<file path="config.mk">
export PLATFORM = ihp-sg13g2
export DESIGN_NAME = instr_mem_loader
export DESIGN_NICKNAME = d
export VERILOG_FILES = /design/src/rtl/instr_mem_loader_pkg.sv /design/src/rtl/instr_mem_loader_word_asm.sv /design/src/rtl/instr_mem_loader.sv
export SDC_FILE = /design/constraint.sdc
export NUM_CORES = 1
export LEC_CHECK = 0
export ABC_AREA = 1
export BUFFER_PORTS_ARGS = -buffer_cell sg13g2_buf_2
export CORE_UTILIZATION = 55
export CTS_BUF_LIST = sg13g2_buf_4
export DETAILED_ROUTE_END_ITERATION = 8
export PLACE_DENSITY_LB_ADDON = 0.12
export SETUP_SLACK_MARGIN = 0.05
export SLEW_MARGIN = 20
export SYNTH_ARGS = -nofsm -noshare
export SYNTH_HDL_FRONTEND = slang
export SYNTH_SLANG_ARGS = --single-unit
</file>
<file path="constraint.sdc">
create_clock -name clk -period 2 [get_ports clk]
set_input_delay 0.1 -clock clk [delete_from_list [all_inputs] [get_ports clk]]
set_output_delay 0.1 -clock clk [all_outputs]
set_load 0.05 [all_outputs]
</file>
<file path="src/rtl/instr_mem_loader_pkg.sv">
// Shared constants for the instruction-memory loader: opcodes, FSM encoding, header marker.
package instr_mem_loader_pkg;

  localparam logic [7:0] HDR_BYTE_DEF = 8'hA5;

  localparam logic [5:0] OP_RTYPE = 6'h00;
  localparam logic [5:0] OP_BEQ   = 6'h04;
  localparam logic [5:0] OP_BNE   = 6'h05;
  localparam logic [5:0] OP_ADDI  = 6'h08;
  localparam logic [5:0] OP_SLTI  = 6'h0A;
  localparam logic [5:0] OP_ANDI  = 6'h0C;
  localparam logic [5:0] OP_ORI   = 6'h0D;
  localparam logic [5:0] OP_XORI  = 6'h0E;
  localparam logic [5:0] OP_LW    = 6'h23;
  localparam logic [5:0] OP_SW    = 6'h2B;

  typedef enum logic [2:0] {
    S_IDLE, S_COUNT, S_WORD, S_CHECK, S_DONE, S_ERR
  } state_t;

  // True when the decode path understands this opcode.
  function automatic logic op_supported(input logic [5:0] op);
    case (op)
      OP_RTYPE, OP_BEQ, OP_BNE, OP_ADDI, OP_SLTI,
      OP_ANDI, OP_ORI, OP_XORI, OP_LW, OP_SW: op_supported = 1'b1;
      default:                                op_supported = 1'b0;
    endcase
  endfunction

endpackage

</file>
<file path="src/rtl/instr_mem_loader_word_asm.sv">
// Byte-to-word assembler: big-endian shift register, byte index and running XOR checksum.
module loader_word_asm (
  input  logic        clk,
  input  logic        rst_n,
  input  logic        clr,
  input  logic        byte_en,
  input  logic [7:0]  byte_in,
  output logic [31:0] word_next,
  output logic        word_done,
  output logic [7:0]  chk
);

  logic [31:0] word;
  logic [1:0]  idx;

  // The completed word is visible combinationally on the 4th byte so the top can register it.
  assign word_next = {word[23:0], byte_in};
  assign word_done = byte_en && (idx == 2'd3);

  // Shift in each word byte, advance the index and fold it into the checksum.
  always_ff @(posedge clk or negedge rst_n) begin
    if (!rst_n) begin
      word <= '0;
      idx  <= '0;
      chk  <= '0;
    end else if (clr) begin
      word <= '0;
      idx  <= '0;
      chk  <= '0;
    end else if (byte_en) begin
      word <= word_next;
      idx  <= idx + 2'd1;
      chk  <= chk ^ byte_in;
    end
  end

endmodule

</file>
<file path="src/rtl/instr_mem_loader.sv">
// UART-fed instruction memory loader: frame FSM, write address, idle timeout and opcode audit.
module instr_mem_loader
  import instr_mem_loader_pkg::*;
#(
  parameter int         ADDR_W      = 8,
  parameter logic [7:0] HDR_BYTE    = HDR_BYTE_DEF,
  parameter int         TIMEOUT_CYC = 1_000_000,
  parameter bit         HALT_AT_RST = 1'b1
) (
  input  logic              clk,
  input  logic              rst_n,
  input  logic [7:0]        rx_data,
  input  logic              rx_done,
  output logic              mem_we,
  output logic [ADDR_W-1:0] mem_addr,
  output logic [31:0]       mem_wdata,
  output logic              cpu_halt,
  output logic              load_done,
  output logic              load_err,
  output logic [7:0]        bad_op_cnt
);

  localparam logic [19:0] TO_LAST = 20'(TIMEOUT_CYC - 1);

  state_t      state, state_n;
  logic        start, latch_n, asm_en, pass, fail, active, timeout;
  logic [7:0]  words_left;
  logic [19:0] timer;
  logic [31:0] word_next;
  logic        word_done;
  logic [7:0]  chk;

  loader_word_asm u_asm (
    .clk       (clk),
    .rst_n     (rst_n),
    .clr       (start),
    .byte_en   (asm_en),
    .byte_in   (rx_data),
    .word_next (word_next),
    .word_done (word_done),
    .chk       (chk)
  );

  assign active  = (state == S_COUNT) || (state == S_WORD) || (state == S_CHECK);
  assign timeout = active && !rx_done && (timer == TO_LAST);

  // State register.
  always_ff @(posedge clk or negedge rst_n) begin
    if (!rst_n) state <= S_IDLE;
    else        state <= state_n;
  end

  // Next state and per-byte strobes; the header only matters outside a load.
  always_comb begin
    state_n = state;
    start   = 1'b0;
    latch_n = 1'b0;
    asm_en  = 1'b0;
    pass    = 1'b0;
    fail    = 1'b0;
    case (state)
      S_IDLE, S_DONE, S_ERR: begin
        if (rx_done && rx_data == HDR_BYTE) begin
          start   = 1'b1;
          state_n = S_COUNT;
        end
      end
      S_COUNT: begin
        if (rx_done) begin
          latch_n = 1'b1;
          state_n = (rx_data == 8'd0) ? S_CHECK : S_WORD;
        end
      end
      S_WORD: begin
        if (rx_done) begin
          asm_en = 1'b1;
          if (word_done && words_left == 8'd1) state_n = S_CHECK;
        end
      end
      S_CHECK: begin
        if (rx_done) begin
          if (rx_data == chk) begin
            pass    = 1'b1;
            state_n = S_DONE;
          end else begin
            fail    = 1'b1;
            state_n = S_ERR;
          end
        end
      end
      default: state_n = S_IDLE;
    endcase
    if (timeout) begin
      fail    = 1'b1;
      state_n = S_ERR;
    end
  end

  // Memory write port: pulse one cycle after the 4th byte, address steps after the pulse.
  always_ff @(posedge clk or negedge rst_n) begin
    if (!rst_n) begin
      mem_we    <= 1'b0;
      mem_wdata <= '0;
      mem_addr  <= '0;
    end else begin
      mem_we <= word_done;
      if (word_done) mem_wdata <= word_next;
      if (start)       mem_addr <= '0;
      else if (mem_we) mem_addr <= mem_addr + ADDR_W'(1);
    end
  end

  // Remaining word count for the current frame.
  always_ff @(posedge clk or negedge rst_n) begin
    if (!rst_n)         words_left <= '0;
    else if (latch_n)   words_left <= rx_data;
    else if (word_done) words_left <= words_left - 8'd1;
  end

  // Idle timer: cleared by every byte, counts only while a load is open.
  always_ff @(posedge clk or negedge rst_n) begin
    if (!rst_n)                 timer <= '0;
    else if (!active || rx_done) timer <= '0;
    else                        timer <= timer + 20'd1;
  end

  // Status flags and the saturating unsupported-opcode counter.
  always_ff @(posedge clk or negedge rst_n) begin
    if (!rst_n) begin
      cpu_halt   <= HALT_AT_RST;
      load_done  <= 1'b0;
      load_err   <= 1'b0;
      bad_op_cnt <= '0;
    end else begin
      if (start) begin
        cpu_halt   <= 1'b1;
        load_done  <= 1'b0;
        load_err   <= 1'b0;
        bad_op_cnt <= '0;
      end
      if (pass) begin
        load_done <= 1'b1;
        cpu_halt  <= 1'b0;
      end
      if (fail) load_err <= 1'b1;
      if (word_done && !op_supported(word_next[31:26]) && bad_op_cnt != 8'hFF)
        bad_op_cnt <= bad_op_cnt + 8'd1;
    end
  end

endmodule
</file>
==> flow_metrics.tcl, run 1 <==
set metrics [dict create \
    ir_drop_mv 6.071 \
    finalWorstSetupSlack_ps 227.6 \
    layout-drive-gt1-share_pct 17.42 \
    first_pass_iters 4 \
    slowest_stage "dfrbpq_1" \
    drv_fanout 1 \
    cts_buffers 49 \
    clock.fmax_ghz 0.5642 \
    setup_viol 0 \
    syn-num-nets 578 \
    cp_num_buf_inv 1 \
    fin_crit_sh_pct 88.62 \
    antenna_found_initial 0 \
    wl_metal2_um 8732 \
    cp.arrival_ps 2030 \
    cpMostUsedCell "nor3_2" \
    rsz0062_at_grt "no" \
    synth_cells 567 \
    cellPowerDensity_mw_per_mm2 655.2 \
    die_h_um 165.8 \
    clock_latency_ps 380 \
    p_leak_nw 406.1 \
    dr_wl_metal3_um 7243 \
    wl_metal4_um 368 \
    fillers 840 \
    num_antenna_cells 0 \
    grt_pass1_vias 4477 \
    dp_cells 656 \
    row_count 34 \
    seq_area_frac_synth_pct 60.94 \
    ant_nets 0 \
    taps 0 \
    initial_core_util_pct 56.26 \
    cts-htree-levels 5 \
    dp_slack_ps 145.1 \
    cts_buffer_depth 3 \
    maxSlewViolCount 0 \
    dpl.hpwl_um 12280 \
    maxCapViolCount 0 \
    finalHoldViolCount 0 \
    regToRegSetupSlack_ps 230 \
    clkTransAtPathRegs_ps 30 \
    worst_path_largest_cell_delay_ps 210 \
    core_mm2 0.01672 \
    synth_seq_cells 117 \
    grt_pass1_wl_um 27240 \
    area_growth_pct 18.42 \
    worstPathMaxFanout 4 \
    grt_usage_pct 8.309 \
    dr_total_vias 4214 \
    yosysUniqueCellTypes 24 \
    die_w_um 165.8 \
    io_pins 63 \
    crit_type "flop to flop" \
    slew_headroom_pct 89.25 \
    worstMarginPinSlew_ps 269.5 \
    yosysWarnings 1 \
    cts.sinks 117 \
    wirelength_um 16350 \
    status "finished, violations left" \
    fin_nets 731 \
    final_common_cell "dfrbpq_1" \
    period_minus_slack_ps 1772 \
    violations "max-fanout violations" \
    final_cell_mix "dfrbpq_1 (117), inv_1 (98), nand2_1 (75), nor2_1 (75), buf_2 (67)" \
    viasPerCell 5.781 \
    crit_chain "nand2_2, nor3_2, nand4_1, nor3_2, nand3_1, nor3_2, nand3_1, buf_4, nor3_2, nand2_2, nand2b_2, nor2b_2" \
    instances_no_fill 729 \
    place_congestion 0.4745 \
    endpoint_kind "flop" \
    avgSynthCellArea_um2 16.59 \
    cts-root-buf "buf_4" \
    routedWlPerCell_um 22.43 \
    drtIter0Drc 190 \
    dieArea_mm2 0.02748 \
    synth_area_mm2 0.009406 \
    critPathRequiredTime_ps 2260 \
    start_kind "flop" \
    overflow 0 \
    grt_max_degree 17 \
    cts_tree "built" \
    hold_class "flop to flop" \
    finClkSkew_ps 9.707 \
    drc 0 \
    portBuffers 62 \
    tns_ps 0 \
    cp_top_family "simple AND/OR/NAND/NOR gates" \
]
==> power by group <==
group	switching (W)	total (W)	internal, W
registers	0.000244	0.00426	0.00402
logic	0.000985	0.00148	0.000499
clock network	0.000648	0.00156	0.000907
total	0.00188	0.00730	0.00542
==> final cells by class <==
class / instances / area (um^2) / area share (%)
inverter: 88 / 480.8 / 4.317
clock inverter: 11 / 59.88 / 0.5375
sequential: 117 / 5732 / 51.46
timing repair buffer: 120 / 1090 / 9.790
clock buffer: 49 / 711.2 / 6.385
multi-input combinational: 344 / 3065 / 27.51
==> worst reg2reg max path, stage by stage, from the launching register on <==
cell	delay [ps]
dfrbpq_1	210
nand2_2	80
nor3_2	130
nand4_1	200
nor3_2	170
nand3_1	180
nor3_2	150
nand3_1	120
buf_4	100
nor3_2	130
nand2_2	80
nand2b_2	30
nor2b_2	90
==> final timing paths <==
check / start / to / cells after the start
max: timer[0] / timer[19] / 12
min: timer[0] / timer[0] / 1
max reg2reg: timer[0] / timer[19] / 12
min reg2reg: timer[0] / timer[0] / 1
max in group asynchronous: rst_n / mem_wdata[24] / 5
min in group asynchronous: rst_n / mem_addr[4] / 2
==> what timing repair did <==
action,in CTS,in global routing
setup buffers,0,3
resized for setup,0,1
setup endpoints to repair,0,4
hold endpoints to repair,12,2
hold buffers,8,2
==> layer usage <==
layer | part of all wire, % | track usage (%)
Metal5 | 0.055 | 0
Metal4 | 2.3 | 0.1314
Metal3 | 44 | 13.11
Metal2 | 53 | 20.90
==> kinds of logic (layout without fill, tap and decap cells) <==
group | count (synthesis) | in the layout | synth area share (%)
buffers and inverters | 106 | 268 | 6.482
muxes | 8 | 8 | 1.543
DFF | 117 | 117 | 60.94
and+or+nand+nor | 226 | 226 | 19.72
xor gates and xnor gates | 10 | 10 | 1.543
AOI/OAI and AO/OA | 100 | 100 | 9.778
==> Yosys cell counts <==
master	n	area (um^2)
dfrbpq_1	117	5732
mux2_1	8	145.2
nand2b_1	3	27.22
nand3b_1	3	38.10
and2_1	3	27.22
nor3_1	27	244.9
a21oi_1	38	344.7
a22oi_1	7	75.94
nor3_2	4	65.32
nand2_1	75	544.3
xnor2_1	1	14.52
xor2_1	9	130.6
nor2_2	1	10.89
nor4_1	6	65.32
nand2b_2	1	14.52
nor2b_2	1	12.70
nand4_1	6	65.32
nor2_1	75	544.3
o21ai_1	55	499.0
nor2b_1	5	45.36
nand3_1	14	127.0
buf_1	18	130.6
inv_1	88	479.0
nand2_2	2	21.77
==> metrics by stage <==
stage	hold slack [ps]	utilization [%]	total power, W	area [um^2]
final	285.2	66.63	0.007298	11140
after global routing	284.0	66.63	0.007644	11140
after CTS	0.8550	66.25	0.007318	11080
after detailed placement	276.3	60.85	0.005760	10170
after global placement	268.6	60.85	0.005716	10170
after floorplan	197.0	-	0.005291	9406
==> flip-flops by register name, summed over array words and instances, names as in the netlist <==
| name | cells |
|---|---|
| mem_wdata | 32 |
| u_asm.word | 24 |
| timer | 20 |
| bad_op_cnt | 8 |
| mem_addr | 8 |
| u_asm.chk | 8 |
| words_left | 8 |
| state | 3 |
| u_asm.idx | 2 |
| cpu_halt | 1 |
| load_done | 1 |
| load_err | 1 |
| mem_we | 1 |
Note: power is estimated with default switching activity, not from simulation.
==> inputs of run 2 (changes only) <==
Settings changed: BUFFER_PORTS_ARGS -buffer_cell sg13g2_buf_2 to -buffer_cell sg13g2_buf_1.
==> run 2 against run 1 <==
Effect of this change:
- the run still ends with max-fanout violations unresolved
- sequential share of layout area increased by 1.1 points
- sequential power about the same
- clock-buffer cell count unchanged
- register-to-register slack about the same
- non-clock buffer count decreased by 3
- first-iteration DRC count increased by 1.1%
- worst hold slack got worse by 280 ps
- worst setup slack got worse by 12 ps
- largest cell class unchanged
==> flow_metrics.tcl, run 2 (synthesis gave the netlist of run 1 again) <==
set metrics [dict create \
    layout-drive-gt1-share_pct 8.264 \
    grt_max_degree 17 \
    p_leak_nw 409.7 \
    num_antenna_cells 0 \
    status "finished, violations left" \
    fin_hold_ws_ps 9.099 \
    drv_fanout 1 \
    routedWlPerCell_um 22.00 \
    regArea_mm2 0.005732 \
    maxSlewViolCount 0 \
    cellPowerDensity_mw_per_mm2 663.1 \
    rsz0062_at_grt "no" \
    crit_type "flop to flop" \
    cp.arrival_ps 2030 \
    dieArea_mm2 0.02748 \
    cts_buffer_depth 3 \
    finalHoldViolCount 0 \
    overflow 0 \
    die_w_um 165.8 \
    reg.largest.list "mem_wdata: 32 flops, u_asm.word: 24 flops, timer: 20 flops" \
    worst_path_largest_cell_delay_ps 200 \
    place_congestion 0.4762 \
    cts_tree "built" \
    power.total_w 0.007234 \
    io_pins 63 \
    crit_chain "nand2_2, nor3_2, nand4_1, buf_2, nor3_2, nand3_1, nor3_2, nand3_1, nor3_2, nand2_2, nand2b_2, nor2b_2" \
    core_mm2 0.01672 \
    slew_headroom_pct 83.85 \
    taps 0 \
    wirelength_um 15970 \
    final_cell_mix "dfrbpq_1 (117), buf_1 (114), inv_1 (99), nand2_1 (75), nor2_1 (75)" \
    grt_usage_pct 8.081 \
    placed_cell_area_mm2 0.01008 \
    portBuffers 62 \
    cp_num_buf_inv 1 \
    dpl.hpwl_um 11900 \
    fillers 868 \
    cts-resized-gates 0 \
    first_pass_iters 4 \
    clock.fmax_ghz 0.5605 \
    worstMarginPinSlew_ps 405.0 \
    slowest_stage "dfrbpq_1" \
    finClkSkew_ps 14.56 \
    drc 0 \
    period_minus_slack_ps 1784 \
    endpoint_kind "flop" \
    drtIter0Drc 192 \
    violations "max-fanout violations" \
    worstPathMaxFanout 4 \
    clkTransAtPathRegs_ps 40 \
    grt_pass1_wl_um 26420 \
    final_area_mm2 0.01091 \
    die_h_um 165.8 \
    critPathRequiredTime_ps 2250 \
    setup_viol 0 \
    cts-root-buf "buf_4" \
    largest_reg_flops 32 \
    ir_drop_mv 7.040 \
    tns_ps 0 \
    viasPerCell 5.840 \
    area_growth_pct 15.97 \
    cts-htree-levels 5 \
    fin_nets 728 \
    grt_pass1_vias 4256 \
    hold_class "input pin to flop" \
    dr_total_vias 4240 \
    ant_nets 0 \
    cts_buffers 49 \
    cpMostUsedCell "nor3_2" \
    antenna_found_initial 0 \
    maxCapViolCount 0 \
    start_kind "flop" \
    cts.sinks 117 \
    row_count 34 \
    initial_core_util_pct 56.26 \
    cp_top_family "simple AND/OR/NAND/NOR gates" \
    fin_crit_sh_pct 89.20 \
    final_common_cell "dfrbpq_1" \
    multi_input_area_mm2 0.003065 \
    largest_register "mem_wdata" \
    clock_latency_ps 380 \
]
## run 2: cell type report
cell class,instances,share of cell area (%)
inverter,88,4.391
timing repair buffer,117,7.901
clock inverter,11,0.5489
clock buffer,49,6.520
sequential,117,52.54
multi-input combinational,344,28.09
## run 2: timing repair
| item | CTS | global route |
|---|---|---|
| setup buffers | 0 | 6 |
| setup endpoints to repair | 0 | 3 |
| endpoints found under the hold margin | 1 | 0 |
| hold buffers | 1 | 0 |
## run 2: worst register-to-register path: stages, from the launching register on
cell and delay, ps:
dfrbpq_1 200, nand2_2 70, nor3_2 130, nand4_1 130, buf_2 120, nor3_2 120
nand3_1 150, nor3_2 140, nand3_1 190, nor3_2 190, nand2_2 90, nand2b_2 40
nor2b_2 90
## run 2: path summary, 6_finish.rpt
kind	cells past startpoint	startpoint	slack, ps	to
min in group asynchronous	2	rst_n	180	timer[2]
worst min register to register	1	timer[0]	280	timer[0]
worst max register to register	12	timer[0]	220	timer[19]
worst max-delay path	12	timer[0]	220	timer[19]
max in group asynchronous	4	rst_n	1350	mem_wdata[24]
worst min-delay path	3	rx_data[3]	9	words_left[3]
## run 2: metrics by stage
| stage | cells | utilization, % | setup WS (ps) |
|---|---|---|---|
| after floorplan | 567 | - | 422.1 |
| after global placement | 659 | 60.27 | 302.5 |
| after detailed placement | 659 | 60.27 | 214.0 |
| after CTS | 720 | 64.98 | 179.1 |
| after global routing | 726 | 65.25 | 41.94 |
| final | 726 | 65.25 | 216.0 |
## run 2: power breakdown
| part | internal (W) | switching [W] |
|---|---|---|
| registers | 0.00402 | 0.000241 |
| clock network | 0.000907 | 0.000655 |
| logic | 0.000439 | 0.000976 |
| total | 0.00536 | 0.00187 |
## run 2: metal layers
layer / track usage (%) / part of all wire (%) / wire length, um / vias up
Metal1: - / - / - / 2226
Metal2: 20.44 / 53 / 8489 / 1948
Metal3: 12.76 / 45 / 7217 / 66
Metal4: 0 / 1.6 / 263 / 0
Metal5: 0 / 0 / 0 / -
==> inputs of run 3 (changes only) <==
Settings changed: CORE_ASPECT_RATIO from default to 1.4.
==> run 3 against run 2 <==
Effect of this change:
- the flow still finishes with violations (max-fanout violations)
- cell area rose by 0.13%
- worst hold slack improved by 13 ps
- global-route usage rose by 0.25 points
- power rose by 0.15%
- final cell count fell by 0.41%
- non-clock buffer count fell by 3
- clock power barely moved
- clock-buffer cell count did not move
- register-to-register slack improved by 60 ps
- critical path type unchanged
- largest cell class unchanged
==> flow_metrics.tcl, run 3 (synthesis gave the netlist of run 1 again) <==
set metrics [dict create \
    cp_num_buf_inv 0 \
    critPathRequiredTime_ps 2260 \
    r2r_cells 11 \
    drtIter0Drc 200 \
    dieArea_mm2 0.02761 \
    clkTransAtPathRegs_ps 40 \
    final_cell_mix "dfrbpq_1 (117), buf_1 (107), inv_1 (99), nand2_1 (75), nor2_1 (75)" \
    io_pins 63 \
    die_w_um 145.5 \
    drv_fanout 1 \
    slowest_stage "dfrbpq_1" \
    reg.largest.list "mem_wdata: 32 flops, u_asm.word: 24 flops, timer: 20 flops" \
    viasPerCell 5.880 \
    cp.arrival_ps 1990 \
    cts_buffer_depth 3 \
    placed_cell_area_mm2 0.01006 \
    cts-resized-gates 0 \
    tns_ps 0 \
    slew_headroom_pct 86.49 \
    fin_nets 725 \
    p_int_w 0.005366 \
    cellPowerDensity_mw_per_mm2 663.2 \
    cts_buffers 49 \
    place_congestion 0.5067 \
    worst_r2r_endpoint "timer[19]" \
    area_growth_pct 16.13 \
    dr_total_vias 4251 \
    ir_drop_mv 5.817 \
    hold_end "words_left[2]" \
    worstPathMaxFanout 4 \
    p_leak_nw 411.4 \
    fin_crit_sh_pct 86.22 \
    r2r-start "timer[0]" \
    final_area_mm2 0.01092 \
    antenna_found_initial 0 \
    overflow 0 \
    drc 0 \
    grt_max_degree 17 \
    final_common_cell "dfrbpq_1" \
    grt_pass1_vias 4352 \
    p_sw_share_pct 25.93 \
    finalHoldViolCount 0 \
    grt_pass1_wl_um 26870 \
    period_minus_slack_ps 1724 \
    cts_tree "built" \
    endpoint_kind "flop" \
    clock.fmax_ghz 0.5799 \
    setup_viol 0 \
    num_antenna_cells 0 \
    cts-htree-levels 5 \
    fillers 826 \
    start_kind "flop" \
    core_mm2 0.01662 \
    taps 0 \
    crit_type "flop to flop" \
    regArea_mm2 0.005732 \
    die_h_um 189.7 \
    wirelength_um 16130 \
    cts.sinks 117 \
    pwr-share-clk_pct 21.5 \
    combPwrFrac_pct 19.7 \
    startpoint "timer[0]" \
    layout-drive-gt1-share_pct 8.299 \
    crit_chain "nand2_2, nor3_2, nand4_1, nor3_2, nand3_1, nor3_2, nand3_1, nor3_2, nand2_2, nand2b_2, nor2b_2" \
    clock_latency_ps 380 \
    largest_register "mem_wdata" \
    status "finished, violations left" \
    initial_core_util_pct 56.59 \
    worstMarginPinSlew_ps 338.7 \
    row_count 40 \
    cp_top_family "simple AND/OR/NAND/NOR gates" \
    largest_reg_flops 32 \
    hold_class "input pin to flop" \
    rsz0062_at_grt "no" \
    grt_usage_pct 8.331 \
    finClkSkew_ps 13.20 \
    regToRegSetupSlack_ps 280 \
    violations "max-fanout violations" \
    maxSlewViolCount 0 \
    maxCapViolCount 0 \
    routedWlPerCell_um 22.31 \
    dpl.hpwl_um 12240 \
    first_pass_iters 4 \
    holdCritStartpoint "rx_data[2]" \
    power.total_w 0.007244 \
    cts-root-buf "buf_4" \
    worst_path_largest_cell_delay_ps 210 \
    p_seq_share_pct 58.8 \
    cpMostUsedCell "nor3_2" \
    portBuffers 62 \
    multi_input_area_mm2 0.003065 \
    whs_path_depth 3 \
    ant_nets 0 \
    switchingPower_w 0.001878 \
]
[run 3: changes by cell type in the layout (fill, tap and decap cells not counted)]
cell	before	now
buf_1	114	107
dlygate4sd3_1	1	5
[run 3: layout make-up]
type	instances	share of cell area, %
clock buffers	49	6.512
clock inverters	11	0.5482
inverters	88	4.385
multi-input cells	344	28.06
flip-flops and latches	117	52.48
repair buffers	114	8.023
[run 3: metal layers]
metal	routed length [um]	global-route usage, %	part of all wire (%)
Metal4	657	0.2349	4.1
Metal3	6888	12.37	43
Metal5	0	0	0
Metal2	8584	21.96	53
[run 3: metrics by stage]
| step | hold slack, ps | util, % | instances | worst slack (ps) |
|---|---|---|---|---|
| final | 22.16 | 65.72 | 723 | 275.7 |
| after global routing | 7.626 | 65.72 | 723 | 87.31 |
| after CTS | 13.03 | 65.68 | 722 | 216.1 |
| after detailed placement | 281.4 | 60.55 | 657 | 231.9 |
| after global placement | 267.8 | 60.55 | 657 | 296.4 |
| after floorplan | 197.0 | - | 567 | 422.1 |
[run 3: worst reg2reg max path: stages (launching register included)]
cell      delay [ps]
dfrbpq_1         210
nand2_2           80
nor3_2           120
nand4_1          170
nor3_2           150
nand3_1          160
nor3_2           150
nand3_1          190
nor3_2           170
nand2_2           80
nand2b_2          30
nor2b_2           90
[run 3: how the worst max path moves through the flow]
stage	end	slack, ps	cells after the start
finish	timer[19]	280	11
global route	bad_op_cnt[5]	90	14
CTS	timer[19]	220	11
detailed placement	timer[19]	230	11
global placement	timer[19]	300	11
floorplan	timer[19]	420	11
[run 3: what timing repair did]
item | 4_1_cts | 5_1_grt
setup endpoints to repair | 0 | 3
hold endpoints to repair | 6 | 0
hold buffers | 5 | 0
setup buffers | 0 | 1
[run 3: power by group through the flow]
stage          Combinational [W]  Clock [W]  Sequential (W)
6_report                 0.00142    0.00156         0.00426
3_3_place_gp             0.00140          0         0.00428
2_1_floorplan           0.000699          0         0.00459
3_5_place_dp             0.00142          0         0.00429
4_1_cts                  0.00144    0.00157         0.00426
5_1_grt                  0.00158    0.00170         0.00431
